**src/rtl/if_stage_pkg.sv**
```systemverilog
// -----------------------------------------------------------------------------
// if_stage_pkg
// Shared pipeline constants and types for the fetch stage and the
// decode/control stage:
//   - next-PC select encodings (pcsrc)
//   - reset / interrupt / exception vectors
//   - bubble instruction value and the IF/ID payload struct
//   - small PC arithmetic helpers
// -----------------------------------------------------------------------------
package if_stage_pkg;

  // pcsrc encodings; 110 and 111 fall back to sequential fetch
  localparam logic [2:0] PCSRC_SEQ    = 3'b000;
  localparam logic [2:0] PCSRC_BRANCH = 3'b001;
  localparam logic [2:0] PCSRC_JUMP   = 3'b010;
  localparam logic [2:0] PCSRC_JR     = 3'b011;
  localparam logic [2:0] PCSRC_IRQ    = 3'b100;
  localparam logic [2:0] PCSRC_EXC    = 3'b101;

  // Fixed vectors; bit 31 set means supervisor mode
  localparam logic [31:0] RESET_VECTOR = 32'h8000_0000;
  localparam logic [31:0] IRQ_VECTOR   = 32'h8000_0004;
  localparam logic [31:0] EXC_VECTOR   = 32'h8000_0008;

  // Instruction word injected when IF/ID carries no real instruction
  localparam logic [31:0] BUBBLE_INSTR = 32'h0000_0000;

  // IF/ID payload
  typedef struct packed {
    logic [31:0] instr;
    logic [31:0] pcPlus4;
    logic        valid;
    logic        irq;
  } ifIdData_t;

  localparam ifIdData_t IFID_BUBBLE = '{
    instr:   BUBBLE_INSTR,
    pcPlus4: 32'h0000_0000,
    valid:   1'b0,
    irq:     1'b0
  };

  // Sequential increment: the carry out of bit 30 is dropped so that
  // straight-line code can never change the supervisor bit.
  function automatic logic [31:0] pcIncrement(input logic [31:0] pc);
    return {pc[31], pc[30:0] + 31'd4};
  endfunction

  // PC-relative style redirects keep the current mode bit
  function automatic logic [31:0] keepMode(input logic modeBit, input logic [30:0] low);
    return {modeBit, low};
  endfunction

  // True when the selected source replaces sequential fetch
  function automatic logic isRedirect(input logic [2:0] pcsrc, input logic branchTaken);
    logic result;
    case (pcsrc)
      PCSRC_BRANCH: result = branchTaken;
      PCSRC_JUMP:   result = 1'b1;
      PCSRC_JR:     result = 1'b1;
      PCSRC_IRQ:    result = 1'b1;
      PCSRC_EXC:    result = 1'b1;
      default:      result = 1'b0;
    endcase
    return result;
  endfunction

endpackage

```
**src/rtl/if_stage_id_reg.sv**
```systemverilog
// -----------------------------------------------------------------------------
// if_id_reg
// IF/ID pipeline register. Bubble has priority over stall, stall holds,
// otherwise the incoming payload is captured. Reset forces the bubble
// asynchronously.
// Ports:
//   clk, reset            clock, async active-high reset
//   stall                 hold current contents
//   bubble                load the bubble (wins over stall)
//   data                  payload captured when neither applies
//   ifid_instr/pc_plus4/valid/irq   registered outputs
// -----------------------------------------------------------------------------
module if_id_reg
  import if_stage_pkg::*;
(
  input  logic        clk,
  input  logic        reset,
  input  logic        stall,
  input  logic        bubble,
  input  ifIdData_t   data,
  output logic [31:0] ifid_instr,
  output logic [31:0] ifid_pc_plus4,
  output logic        ifid_valid,
  output logic        ifid_irq
);

  ifIdData_t ifIdReg;

  // IF/ID register update: bubble > hold > capture
  always_ff @(posedge clk or posedge reset) begin
    if (reset) begin
      ifIdReg <= IFID_BUBBLE;
    end else if (bubble) begin
      ifIdReg <= IFID_BUBBLE;
    end else if (stall) begin
      ifIdReg <= ifIdReg;
    end else begin
      ifIdReg <= data;
    end
  end

  assign ifid_instr    = ifIdReg.instr;
  assign ifid_pc_plus4 = ifIdReg.pcPlus4;
  assign ifid_valid    = ifIdReg.valid;
  assign ifid_irq      = ifIdReg.irq;

endmodule

```
**src/rtl/if_stage.sv**
```systemverilog
// -----------------------------------------------------------------------------
// if_stage
// Instruction fetch stage: PC register, next-PC selection and the IF/ID
// register (instantiated as if_id_reg).
// Ports:
//   clk, reset                         clock, async active-high reset
//   stall                              load-use hold (PC and IF/ID)
//   flush                              bubble into IF/ID
//   pcsrc, branch_taken                next-PC select
//   branch_target, jump_target, jr_target   redirect addresses
//   irq                                level interrupt request
//   imem_addr                          fetch address (the PC register)
//   imem_rdata, imem_ready             combinational instruction read
//   ifid_instr/pc_plus4/valid/irq      registered IF/ID outputs
// -----------------------------------------------------------------------------
module if_stage
  import if_stage_pkg::*;
(
  input  logic        clk,
  input  logic        reset,
  input  logic        stall,
  input  logic        flush,
  input  logic [2:0]  pcsrc,
  input  logic        branch_taken,
  input  logic [31:0] branch_target,
  input  logic [31:0] jump_target,
  input  logic [31:0] jr_target,
  input  logic        irq,
  output logic [31:0] imem_addr,
  input  logic [31:0] imem_rdata,
  input  logic        imem_ready,
  output logic [31:0] ifid_instr,
  output logic [31:0] ifid_pc_plus4,
  output logic        ifid_valid,
  output logic        ifid_irq
);

  logic [31:0] pcReg;
  logic [31:0] pcPlus4;
  logic [31:0] redirectTarget;
  logic        redirect;
  logic [31:0] nextPc;
  logic        ifIdBubble;
  ifIdData_t   ifIdNext;

  // Branch and jump targets only supply bits [30:0]; their MSBs are ignored
  logic        unusedTargetMsbs;
  assign unusedTargetMsbs = branch_target[31] ^ jump_target[31];

  assign imem_addr = pcReg;
  assign pcPlus4   = pcIncrement(pcReg);
  assign redirect  = isRedirect(pcsrc, branch_taken);

  // Redirect target selection; only meaningful when redirect is set
  always_comb begin
    redirectTarget = pcPlus4;
    case (pcsrc)
      PCSRC_BRANCH: begin
        if (branch_taken) begin
          redirectTarget = keepMode(pcReg[31], branch_target[30:0]);
        end else begin
          redirectTarget = pcPlus4;
        end
      end
      PCSRC_JUMP: redirectTarget = keepMode(pcReg[31], jump_target[30:0]);
      PCSRC_JR:   redirectTarget = jr_target;
      PCSRC_IRQ:  redirectTarget = IRQ_VECTOR;
      PCSRC_EXC:  redirectTarget = EXC_VECTOR;
      default:    redirectTarget = pcPlus4;
    endcase
  end

  // Next PC: redirect > stall hold > not-ready hold > sequential
  always_comb begin
    nextPc = pcReg;
    if (redirect) begin
      nextPc = redirectTarget;
    end else if (stall) begin
      nextPc = pcReg;
    end else if (!imem_ready) begin
      nextPc = pcReg;
    end else begin
      nextPc = pcPlus4;
    end
  end

  // PC register
  always_ff @(posedge clk or posedge reset) begin
    if (reset) begin
      pcReg <= RESET_VECTOR;
    end else begin
      pcReg <= nextPc;
    end
  end

  // A redirect squashes the instruction fetched down the wrong path; a
  // missing fetch only inserts a bubble when the stage is not stalled.
  // irq is sampled fresh every capture, so a request dropped by a bubble
  // reappears on the next real instruction while it stays high.
  always_comb begin
    ifIdBubble       = flush | redirect | (~stall & ~imem_ready);
    ifIdNext.instr   = imem_rdata;
    ifIdNext.pcPlus4 = pcPlus4;
    ifIdNext.valid   = 1'b1;
    ifIdNext.irq     = irq & ~pcReg[31];
  end

  if_id_reg u_if_id_reg (
    .clk           (clk),
    .reset         (reset),
    .stall         (stall),
    .bubble        (ifIdBubble),
    .data          (ifIdNext),
    .ifid_instr    (ifid_instr),
    .ifid_pc_plus4 (ifid_pc_plus4),
    .ifid_valid    (ifid_valid),
    .ifid_irq      (ifid_irq)
  );

endmodule

```
**config.mk**
```make
export PLATFORM = asap7
export DESIGN_NAME = if_stage
export DESIGN_NICKNAME = d
export VERILOG_FILES = /design/src/rtl/if_stage_pkg.sv /design/src/rtl/if_stage_id_reg.sv /design/src/rtl/if_stage.sv
export SDC_FILE = /design/constraint.sdc
export NUM_CORES = 1
export LEC_CHECK = 0
export BUFFER_PORTS_ARGS = -buffer_cell BUFx2_ASAP7_75t_R
export CORE_AREA = 1 1 14 14.2
export CORNER = WC
export CTS_BUF_LIST = BUFx8_ASAP7_75t_R
export DETAILED_ROUTE_END_ITERATION = 7
export DIE_AREA = 0 0 15 15.2
export GPL_ROUTABILITY_DRIVEN = 0
export PLACE_DENSITY = 0.79
export SLEW_MARGIN = 20
export SYNTH_ARGS = -nofsm -noshare
export SYNTH_HDL_FRONTEND = slang
export SYNTH_SLANG_ARGS = --single-unit
```
**constraint.sdc**
```tcl
# times in ps, capacitances in fF
create_clock -name clk -period 820 [get_ports clk]
set_input_delay 41 -clock clk [delete_from_list [all_inputs] [get_ports clk]]
set_output_delay 41 -clock clk [all_outputs]
set_load 0.5 [all_outputs]
```
==> results of run 1 <==
## synth_stat cells (15+ instances only)
| library cell | number |
|---|---|
| DFFASRHQNx1 | 98 |
| INVx1 | 109 |
| OA211x2 | 15 |
| AO222x2 | 24 |
| BUFx2 | 61 |
| OA21x2 | 15 |
| AND3x1 | 19 |
| AO21x1 | 35 |
| NAND2x1 | 19 |
| AO32x1 | 23 |
| OR3x1 | 20 |
| AO22x1 | 47 |
## flip-flops by register name, indices dropped and copies added, names as in the netlist
register,cells
u_if_id_reg.ifid_instr,32
u_if_id_reg.ifid_pc_plus4,32
imem_addr,32
u_if_id_reg.ifid_valid,1
u_if_id_reg.ifid_irq,1
## where the power goes
part | switching [mW] | internal [mW]
Combinational | 0.0275 | 0.0315
Clock | 0.0407 | 0.0330
Sequential | 0.00660 | 0.0761
Total | 0.0748 | 0.141
## layout make-up
cell class | instances | share of cell area
Clock buffer | 9 | 0.01451
Clock inverter | 7 | 0.007791
Inverter | 109 | 0.04433
Multi-Input combinational cell | 314 | 0.3319
Sequential cell | 98 | 0.3423
Tap cell | 96 | 0.02579
Tie cell | 98 | 0.03949
Timing Repair Buffer | 279 | 0.1938
## critical path: stages (launching register included)
cell	delay, ps
DFFASRHQNx1	130
OR4x1	81
OR5x1	92
OR3x1	83
OR5x1	78
OA211x2	56
## cell families after synthesis
group / synth area share
compound gates: 0.2797
xor+xnor: 0.01548
buf+inv: 0.1165
flops: 0.4483
other cells: 0.0005278
simple gates: 0.1395
## metrics by stage
stage               setup WS (ps)  utilization  std cells
finish                      290.2       0.6462       1010
global route                273.0       0.6462       1010
CTS                         290.2       0.6405       1005
detailed placement          215.4       0.6118        956
global placement            219.4       0.6118        956
floorplan                   181.7            -        683
## worst max-delay path by stage
stage | start | end
finish | imem_addr[20]$_DFFE_PP0P_ | imem_addr[29]$_DFFE_PP0P_
global route | pcsrc[1] | u_if_id_reg.ifid_pc_plus4[21]$_DFFE_PP0P_
CTS | imem_addr[20]$_DFFE_PP0P_ | imem_addr[29]$_DFFE_PP0P_
detailed placement | pcsrc[1] | u_if_id_reg.ifid_instr[10]$_DFFE_PP0P_
global placement | pcsrc[1] | u_if_id_reg.ifid_pc_plus4[11]$_DFFE_PP0P_
floorplan | reset | imem_addr[31]$_DFFE_PP1P_
## timing repair
action	4_1_cts	5_1_grt
hold endpoints to repair	33	19
hold buffers	33	1
setup buffers	0	0
## routing by layer
layer,up-vias,track usage,part of all wire
M5,0,0.04728,0.064
M1,2635,-,-
M7,-,0,0
M4,153,0.04380,0.14
M6,0,0,0
M3,628,0.2298,0.47
M2,3811,0.2430,0.33
==> flow_metrics.env, run 1 <==
export IMPL_hold_viol=0
export IMPL_reg2regPathDepth=5
export IMPL_ys_async_sr_fraction=1.000
export IMPL_crit_arrival_ps=600
export IMPL_drtPass1Iterations=4
export IMPL_rr_startpoint="imem_addr[20]$_DFFE_PP0P_"
export IMPL_vias=7227
export IMPL_numPortBuffers=233
export IMPL_max_slew_margin=0.2366
export IMPL_r2r_end="imem_addr[29]$_DFFE_PP0P_"
export IMPL_core_area_um2=168.0
export IMPL_ant_nets=0
export IMPL_maxCapViolCount=0
export IMPL_cp_required_ps=890
export IMPL_period_share=0.6461
export IMPL_regToRegSetupSlack_ps=290
export IMPL_yosysTopAreaCell="DFFASRHQNx1"
export IMPL_wl_m4_um=290
export IMPL_dieArea_um2=228.0
export IMPL_syn_avg_cell_area_um2=0.1414
export IMPL_drtIter0Drc=249
export IMPL_insertion_delay_ps=79
export IMPL_clock_sinks=98
export IMPL_crit_path_start_kind="flop"
export IMPL_wl_m3_um=1016
export IMPL_n_antenna_cell=0
export IMPL_ys_seq_elements=98
export IMPL_root_buffer="BUFx8"
export IMPL_cts_tree="built"
export IMPL_fin_crit_ps=529.8
export IMPL_post_cts_resized=0
export IMPL_fillers=929
export IMPL_io_pin_count=236
export IMPL_num_rows=48
export IMPL_ys_types=30
export IMPL_grt_pass1_vias=6734
export IMPL_hold_class="primary input to asynchronous set/reset pin"
export IMPL_htree_levels=3
export IMPL_synth_top_area_frac=0.4483
export IMPL_max_freq_mhz=1888
export IMPL_drc_errors=0
export IMPL_ys_warnings_count=1
export IMPL_m2_length_um=704
export IMPL_rsz0062_at_grt="no"
export IMPL_wirelength_um=2148
export IMPL_clock_skew_ps=4.772
export IMPL_layout_cells_most_common="BUFx2"
export IMPL_p_leak_nw=1111
export IMPL_netlist_area_um2=82.87
export IMPL_area_delta_synth_final_pct=30.96
export IMPL_final_nets=1047
export IMPL_ys_flop_type="DFFASRHQNx1"
export IMPL_synth_cells=586
export IMPL_detail_route_vias_per_cell=7.155
export IMPL_ys_seq_area_frac=0.4483
export IMPL_cp_end_kind="flop"
export IMPL_final_layout_size_suffix_gt1_frac=0.4267
export IMPL_p_per_area_nw_per_um2=1994
export IMPL_grt_ovfl_total=0
export IMPL_grt_max_degree=74
export IMPL_maxSlewViolCount=0
export IMPL_whs_ps=3.312
export IMPL_regArea_um2=37.15
export IMPL_fp_dieH_um=15.20
export IMPL_grt_pass1_wl_um=3372
export IMPL_tns_ps=0
export IMPL_multiInputGateArea_um2=36.03
export IMPL_fin_area_um2=108.5
export IMPL_critical_path_class="flop to flop"
export IMPL_cts_buffers=9
export IMPL_start_util=0.4934
export IMPL_final_cell_mix="273 x BUFx2, 108 x INVx1, 98 x DFFASRHQNx1, 98 x TIEHIx1, 47 x AO22x1"
export IMPL_hpwl_um=1598
export IMPL_clkTransAtPathRegs_ps=28
export IMPL_grtUsageTotal=0.1147
export IMPL_path_max_fanout=9
export IMPL_p_total_mw=0.2165
export IMPL_cts_buffer_depth=2
export IMPL_finalSetupViolCount=0
export IMPL_vdd_drop_max_mv=1.230
export IMPL_die_w_um=15
export IMPL_netlist_top_cells_area="DFFASRHQNx1 45%, AO22x1 7.4%, INVx1 5.8%, BUFx2 5.4%, AO222x2 5.1%"
export IMPL_worstMarginPinSlew_ps=244.3
export IMPL_placed_area_um2=102.8
export IMPL_status="finished clean"
export IMPL_wl_per_cell_um=2.127
Note: power is estimated with default switching activity, not from simulation.
==> inputs of run 2 (changes only) <==
ABC_AREA = 1   (was unset)
CORE_AREA = 1 1 14.7 14.9   (was 1 1 14 14.2)
DIE_AREA = 0 0 15.7 15.9   (was 0 0 15 15.2)
PLACE_DENSITY = 0.77   (was 0.79)
clock period = 490 ps   (was 820 ps; I/O delays follow)
==> run 2 against run 1 <==
Synthesized cell count grew 12%; via count grew 1.6%; non-clock buffer count grew 41; cell count grew 15%; maximum frequency increased by 19%; sequential cell count did not move; largest power group is now combinational cells; largest cell class is now multi-input combinational cells; critical path type unchanged; die area increased by 9.5%; core utilization grew 0.50 points; register-to-register slack got worse by 240 ps; combinational power grew to 2.8 times the previous value.
==> flow_metrics.env, run 2 <==
export IMPL_status="finished clean"
export IMPL_tns_ps=0
export IMPL_clkTransAtPathRegs_ps=30
export IMPL_critical_path_class="flop to flop"
export IMPL_finalSetupViolCount=0
export IMPL_numPortBuffers=233
export IMPL_num_rows=51
export IMPL_drtIter0Drc=93
export IMPL_crit_buf_inv=0
export IMPL_yosysTopAreaCell="DFFASRHQNx1"
export IMPL_maxCapViolCount=0
export IMPL_start_util=0.4873
export IMPL_layout_cells_most_common="BUFx2"
export IMPL_max_slew_margin=0.3062
export IMPL_wl_m3_um=1039
export IMPL_maxSlewViolCount=0
export IMPL_core_area_um2=188.1
export IMPL_hold_class="primary input to flop"
export IMPL_cts_buffer_depth=2
export IMPL_root_buffer="BUFx8"
export IMPL_io_pin_count=236
export IMPL_grt_ovfl_total=0
export IMPL_synth_top_area_frac=0.4052
export IMPL_ys_seq_area_frac=0.4052
export IMPL_clock_skew_ps=5.957
export IMPL_hold_viol=0
export IMPL_ys_flop_type="DFFASRHQNx1"
export IMPL_final_cells=1158
export IMPL_crit_arrival_ps=496
export IMPL_wl_m4_um=275
export IMPL_p_per_area_nw_per_um2=3832
export IMPL_ys_types=35
export IMPL_drc_errors=0
export IMPL_fp_dieH_um=15.90
export IMPL_grt_pass1_vias=7079
export IMPL_regToRegSetupSlack_ps=47
export IMPL_ys_seq_elements=98
export IMPL_whs_ps=1.902
export IMPL_netlist_top_cells_area="DFFASRHQNx1 41%, AO22x2 7.8%, AND2x2 5.6%, INVx1 5.2%, NAND2x1 5.2%"
export IMPL_area_delta_synth_final_pct=33.62
export IMPL_wirelength_um=2239
export IMPL_p_leak_nw=1270
export IMPL_placed_area_um2=114.3
export IMPL_max_stage_delay_ps=109
export IMPL_cts_setup_buffers=0
export IMPL_detail_route_vias_per_cell=6.339
export IMPL_critPathTopFamily="simple AND/OR/NAND/NOR gates"
export IMPL_fillers=1024
export IMPL_p_total_mw=0.4695
export IMPL_final_layout_size_suffix_gt1_frac=0.4593
export IMPL_pre_cts_slack_ps=49.42
export IMPL_max_freq_mhz=2255
export IMPL_crit_path_start_kind="flop"
export IMPL_ys_async_sr_fraction=1.000
export IMPL_grt_pass1_wl_um=3497
export IMPL_period_share=0.9049
export IMPL_final_nets=1189
export IMPL_fin_area_um2=122.5
export IMPL_hold_start="branch_target[16]"
export IMPL_grtUsageTotal=0.1096
export IMPL_n_antenna_cell=0
export IMPL_cts_buffers=9
export IMPL_cp_end_kind="flop"
export IMPL_cp_cell_sequence="NOR2x1, NAND2x2, NOR2x2, NAND2x1, XOR2x2, OR2x2, AOI21x1"
export IMPL_rsz0062_at_grt="no"
export IMPL_fin_crit_ps=443.4
export IMPL_worst_slack_ps=46.58
export IMPL_cts_tree="built"
export IMPL_m2_length_um=794
export IMPL_synth_cells=657
export IMPL_hpwl_um=1739
export IMPL_drtPass1Iterations=4
export IMPL_ant_nets=0
export IMPL_vdd_drop_max_mv=1.822
export IMPL_insertion_delay_ps=80
export IMPL_netlist_area_um2=91.68
export IMPL_ys_warnings_count=1
export IMPL_dpl_cell_count=1070
export IMPL_worstMarginPinSlew_ps=222.0
export IMPL_crit_path_start="imem_addr[3]$_DFFE_PP0P_"
export IMPL_ys_top_cells_by_count="110 x INVx1, 98 x DFFASRHQNx1, 59 x AND2x2, 55 x NAND2x1, 49 x AO22x2"
export IMPL_path_max_fanout=5
export IMPL_slowest_stage="DFFASRHQNx1"
export IMPL_htree_levels=3
export IMPL_final_cell_mix="315 x BUFx2, 109 x INVx1, 98 x DFFASRHQNx1, 98 x TIEHIx1, 59 x AND2x2"
export IMPL_vias=7341
export IMPL_grt_max_degree=59
export IMPL_cp_required_ps=542
export IMPL_finish_utilization=0.6512
export IMPL_yosysMostFrequentCell="INVx1"
export IMPL_syn_avg_cell_area_um2=0.1395
export IMPL_die_w_um=15.70
export IMPL_rr_startpoint="imem_addr[3]$_DFFE_PP0P_"
export IMPL_wl_per_cell_um=1.934
export IMPL_dieArea_um2=249.6
export IMPL_clock_sinks=98
run 2: cell count changes in the layout (fill, tap and decap cells not counted), sizes merged, moves of 16 or more:
cell,delta
NAND3,+18
NAND2,+39
BUF,+41
AOI21,+29
AO32,-22
OAI22,+16
NOR3,+17
NOR2,+33
AO222,-24
AND2,+46
run 2: what timing repair did:
| action | in CTS | in global routing |
|---|---|---|
| hold buffers | 72 | 0 |
| gates resized for setup | 0 | 0 |
| hold endpoints to repair | 92 | 0 |
run 2: final timing paths:
kind	end	depth (start not counted)
max	imem_addr[18]$_DFFE_PP0P_	7
min	imem_addr[16]$_DFFE_PP0P_	4
max reg2reg	imem_addr[18]$_DFFE_PP0P_	7
min reg2reg	u_if_id_reg.ifid_pc_plus4[28]$_DFFE_PP0P_	1
max in group asynchronous	u_if_id_reg.ifid_pc_plus4[29]$_DFFE_PP0P_	4
min in group asynchronous	u_if_id_reg.ifid_pc_plus4[22]$_DFFE_PP0P_	3
run 2: area by class of cell:
class	count	area [um^2]	area share
well taps	102	2.974	0.02428
repair buffers	320	23.66	0.1932
flip-flops and latches	98	37.15	0.3033
clock inverters	7	1.414	0.01154
multi-input cells	410	46.29	0.3779
inverters	114	5.147	0.04201
clock buffers	9	1.575	0.01285
tie cells	98	4.287	0.03499
run 2: cells by family after synthesis:
kind of cell,after synthesis,synth area share
other,1,0.0004771
AO/OA/AOI/OAI,149,0.2077
buffers and inverters,148,0.08938
XOR/XNOR,15,0.02624
AND/OR/NAND/NOR,246,0.2710
flip-flops,98,0.4052
run 2: routing by layer:
| metal | track usage | vias to the layer above | part of all wire |
|---|---|---|---|
| M4 | 0.04040 | 148 | 0.12 |
| M3 | 0.2160 | 560 | 0.46 |
| M7 | 0 | - | 0 |
| M1 | - | 2819 | - |
| M6 | 0 | 0 | 0 |
| M2 | 0.2449 | 3812 | 0.35 |
| M5 | 0.03683 | 2 | 0.058 |
run 2: tightest hold or removal path, cell delays in order:
cell	delay, ps
BUFx2	23
AND3x1	24
NOR3x1	20
AOI21x1	16
run 2: report_power, final:
part / switching [mW] / internal, mW / total, mW
clock network: 0.0743 / 0.0579 / 0.132
registers: 0.0208 / 0.147 / 0.168
logic: 0.0877 / 0.0810 / 0.170
total: 0.183 / 0.285 / 0.469
==> inputs of run 3 (changes only) <==
CTS_BUF_LIST = BUFx16f_ASAP7_75t_R   (was BUFx8_ASAP7_75t_R)
CTS_CLUSTER_SIZE = 25   (was unset)
==> run 3 against run 2 <==
Via count shrank 2.1%; sequential share of layout area increased by 0.37 points; count of clock-buffer cells in the layout unchanged; clock skew shrank 0.25 ps; critical path depth did not move; non-clock buffer count shrank 38; total power is 12% higher; sequential cell count is the same.
==> flow_metrics.env, run 3 (same netlist as run 2, synthesis figures left out) <==
export IMPL_status="finished clean"
export IMPL_post_cts_resized=0
export IMPL_insertion_delay_ps=69
export IMPL_wirelength_um=2199
export IMPL_slowest_stage="DFFASRHQNx1"
export IMPL_area_delta_synth_final_pct=32.03
export IMPL_vdd_drop_max_mv=2.146
export IMPL_cts_buffer_depth=2
export IMPL_htree_levels=3
export IMPL_p_total_mw=0.5252
export IMPL_cp_cell_sequence="NOR2x1, NAND2x2, NOR2x2, NAND2x1, XOR2x2, OR2x2, AOI21x1"
export IMPL_worstMarginPinSlew_ps=219.3
export IMPL_max_freq_mhz=2246
export IMPL_max_slew_margin=0.3147
export IMPL_num_rows=51
export IMPL_finish_utilization=0.6434
export IMPL_dpl_cell_count=1070
export IMPL_fillers=1043
export IMPL_p_per_area_nw_per_um2=4339
export IMPL_drtIter0Drc=94
export IMPL_p_leak_nw=1268
export IMPL_crit_buf_inv=0
export IMPL_rsz0062_at_grt="no"
export IMPL_start_util=0.4873
export IMPL_cts_tree="built"
export IMPL_drtPass1Iterations=4
export IMPL_path_max_fanout=5
export IMPL_maxCapViolCount=0
export IMPL_fin_area_um2=121.0
export IMPL_vias=7190
export IMPL_cts_buffers=9
export IMPL_clock_skew_ps=5.704
export IMPL_final_cell_mix="277 x BUFx2, 109 x INVx1, 98 x DFFASRHQNx1, 98 x TIEHIx1, 59 x AND2x2"
export IMPL_ant_nets=0
export IMPL_cts_setup_buffers=0
export IMPL_wl_m4_um=273
export IMPL_grt_pass1_vias=6911
export IMPL_placed_area_um2=114.3
export IMPL_hold_viol=0
export IMPL_detail_route_vias_per_cell=6.420
export IMPL_grtUsageTotal=0.1077
export IMPL_layout_cells_most_common="BUFx2"
export IMPL_clkTransAtPathRegs_ps=19
export IMPL_fp_dieH_um=15.90
export IMPL_critPathTopFamily="simple AND/OR/NAND/NOR gates"
export IMPL_grt_pass1_wl_um=3420
export IMPL_finalSetupViolCount=0
export IMPL_cp_end_kind="flop"
export IMPL_m2_length_um=789
export IMPL_grt_max_degree=59
export IMPL_wl_per_cell_um=1.963
export IMPL_wl_m3_um=1005
export IMPL_hold_buffers=34
export IMPL_final_layout_size_suffix_gt1_frac=0.4391
export IMPL_io_pin_count=236
export IMPL_crit_arrival_ps=482
export IMPL_tns_ps=0
export IMPL_crit_path_start_kind="flop"
export IMPL_hpwl_um=1739
export IMPL_die_w_um=15.70
export IMPL_drc_errors=0
export IMPL_n_antenna_cell=0
export IMPL_grt_ovfl_total=0
export IMPL_core_area_um2=188.1
export IMPL_fin_crit_ps=445.3
export IMPL_final_nets=1151
export IMPL_final_cells=1120
export IMPL_clock_sinks=98
export IMPL_numPortBuffers=233
export IMPL_max_stage_delay_ps=105
export IMPL_critical_path_class="flop to flop"
export IMPL_root_buffer="BUFx16f"
export IMPL_dieArea_um2=249.6
export IMPL_period_share=0.9087
export IMPL_hold_class="primary input to flop"
export IMPL_maxSlewViolCount=0
export IMPL_cp_required_ps=526
==> run 3: changes by cell type in the layout (fill, tap and decap cells not counted) <==
cell,change
BUFx16f,+9
BUFx8,-9
BUFx2,-38
==> run 3: worst paths after layout <==
check	startpoint	to	slack [ps]	depth (start not counted)
max	imem_addr[3]$_DFFE_PP0P_	imem_addr[18]$_DFFE_PP0P_	45	7
min	jr_target[4]	imem_addr[4]$_DFFE_PP0P_	2	3
max reg2reg	imem_addr[3]$_DFFE_PP0P_	imem_addr[18]$_DFFE_PP0P_	45	7
min reg2reg	u_if_id_reg.ifid_pc_plus4[28]$_DFFE_PP0P_	u_if_id_reg.ifid_pc_plus4[28]$_DFFE_PP0P_	82	1
max in group asynchronous	reset	imem_addr[20]$_DFFE_PP0P_	339	3
min in group asynchronous	reset	u_if_id_reg.ifid_pc_plus4[30]$_DFFE_PP0P_	10	2
==> run 3: worst reg2reg max path, stage delays in order (launching register included) <==
cell and delay, ps:
DFFASRHQNx1 105, NOR2x1 53, NAND2x2 48, NOR2x2 45, NAND2x1 51, XOR2x2 56
OR2x2 38, AOI21x1 17
==> run 3: metal layers <==
layer	vias to the layer above	track usage	part of all wire
M1	2743	-	-
M2	3776	0.2440	0.36
M3	515	0.2061	0.46
M4	154	0.04515	0.12
M5	2	0.03450	0.060
M6	0	0	0
M7	-	0	0
==> run 3: cell type report <==
type	count	area [um^2]	share of cell area
Multi-Input combinational cell	410	46.29	0.3824
Sequential cell	98	37.15	0.3069
Timing Repair Buffer	282	20.89	0.1726
Inverter	114	5.147	0.04252
Tie cell	98	4.287	0.03541
Tap cell	102	2.974	0.02457
Clock buffer	9	2.887	0.02385
Clock inverter	7	1.414	0.01168
==> run 3: per-stage QoR <==
stage | setup WS, ps | hold WS (ps)
floorplan | 65.97 | 33.87
detailed placement | 49.42 | 59.75
CTS | 47.80 | 0.6624
global placement | 52.40 | 59.56
finish | 44.73 | 2.438
global route | 26.67 | 2.037
==> run 3: report_power, final <==
part	switching (mW)	total [mW]	internal, mW
clock network	0.0837	0.191	0.107
logic	0.0866	0.166	0.0780
registers	0.0209	0.168	0.147
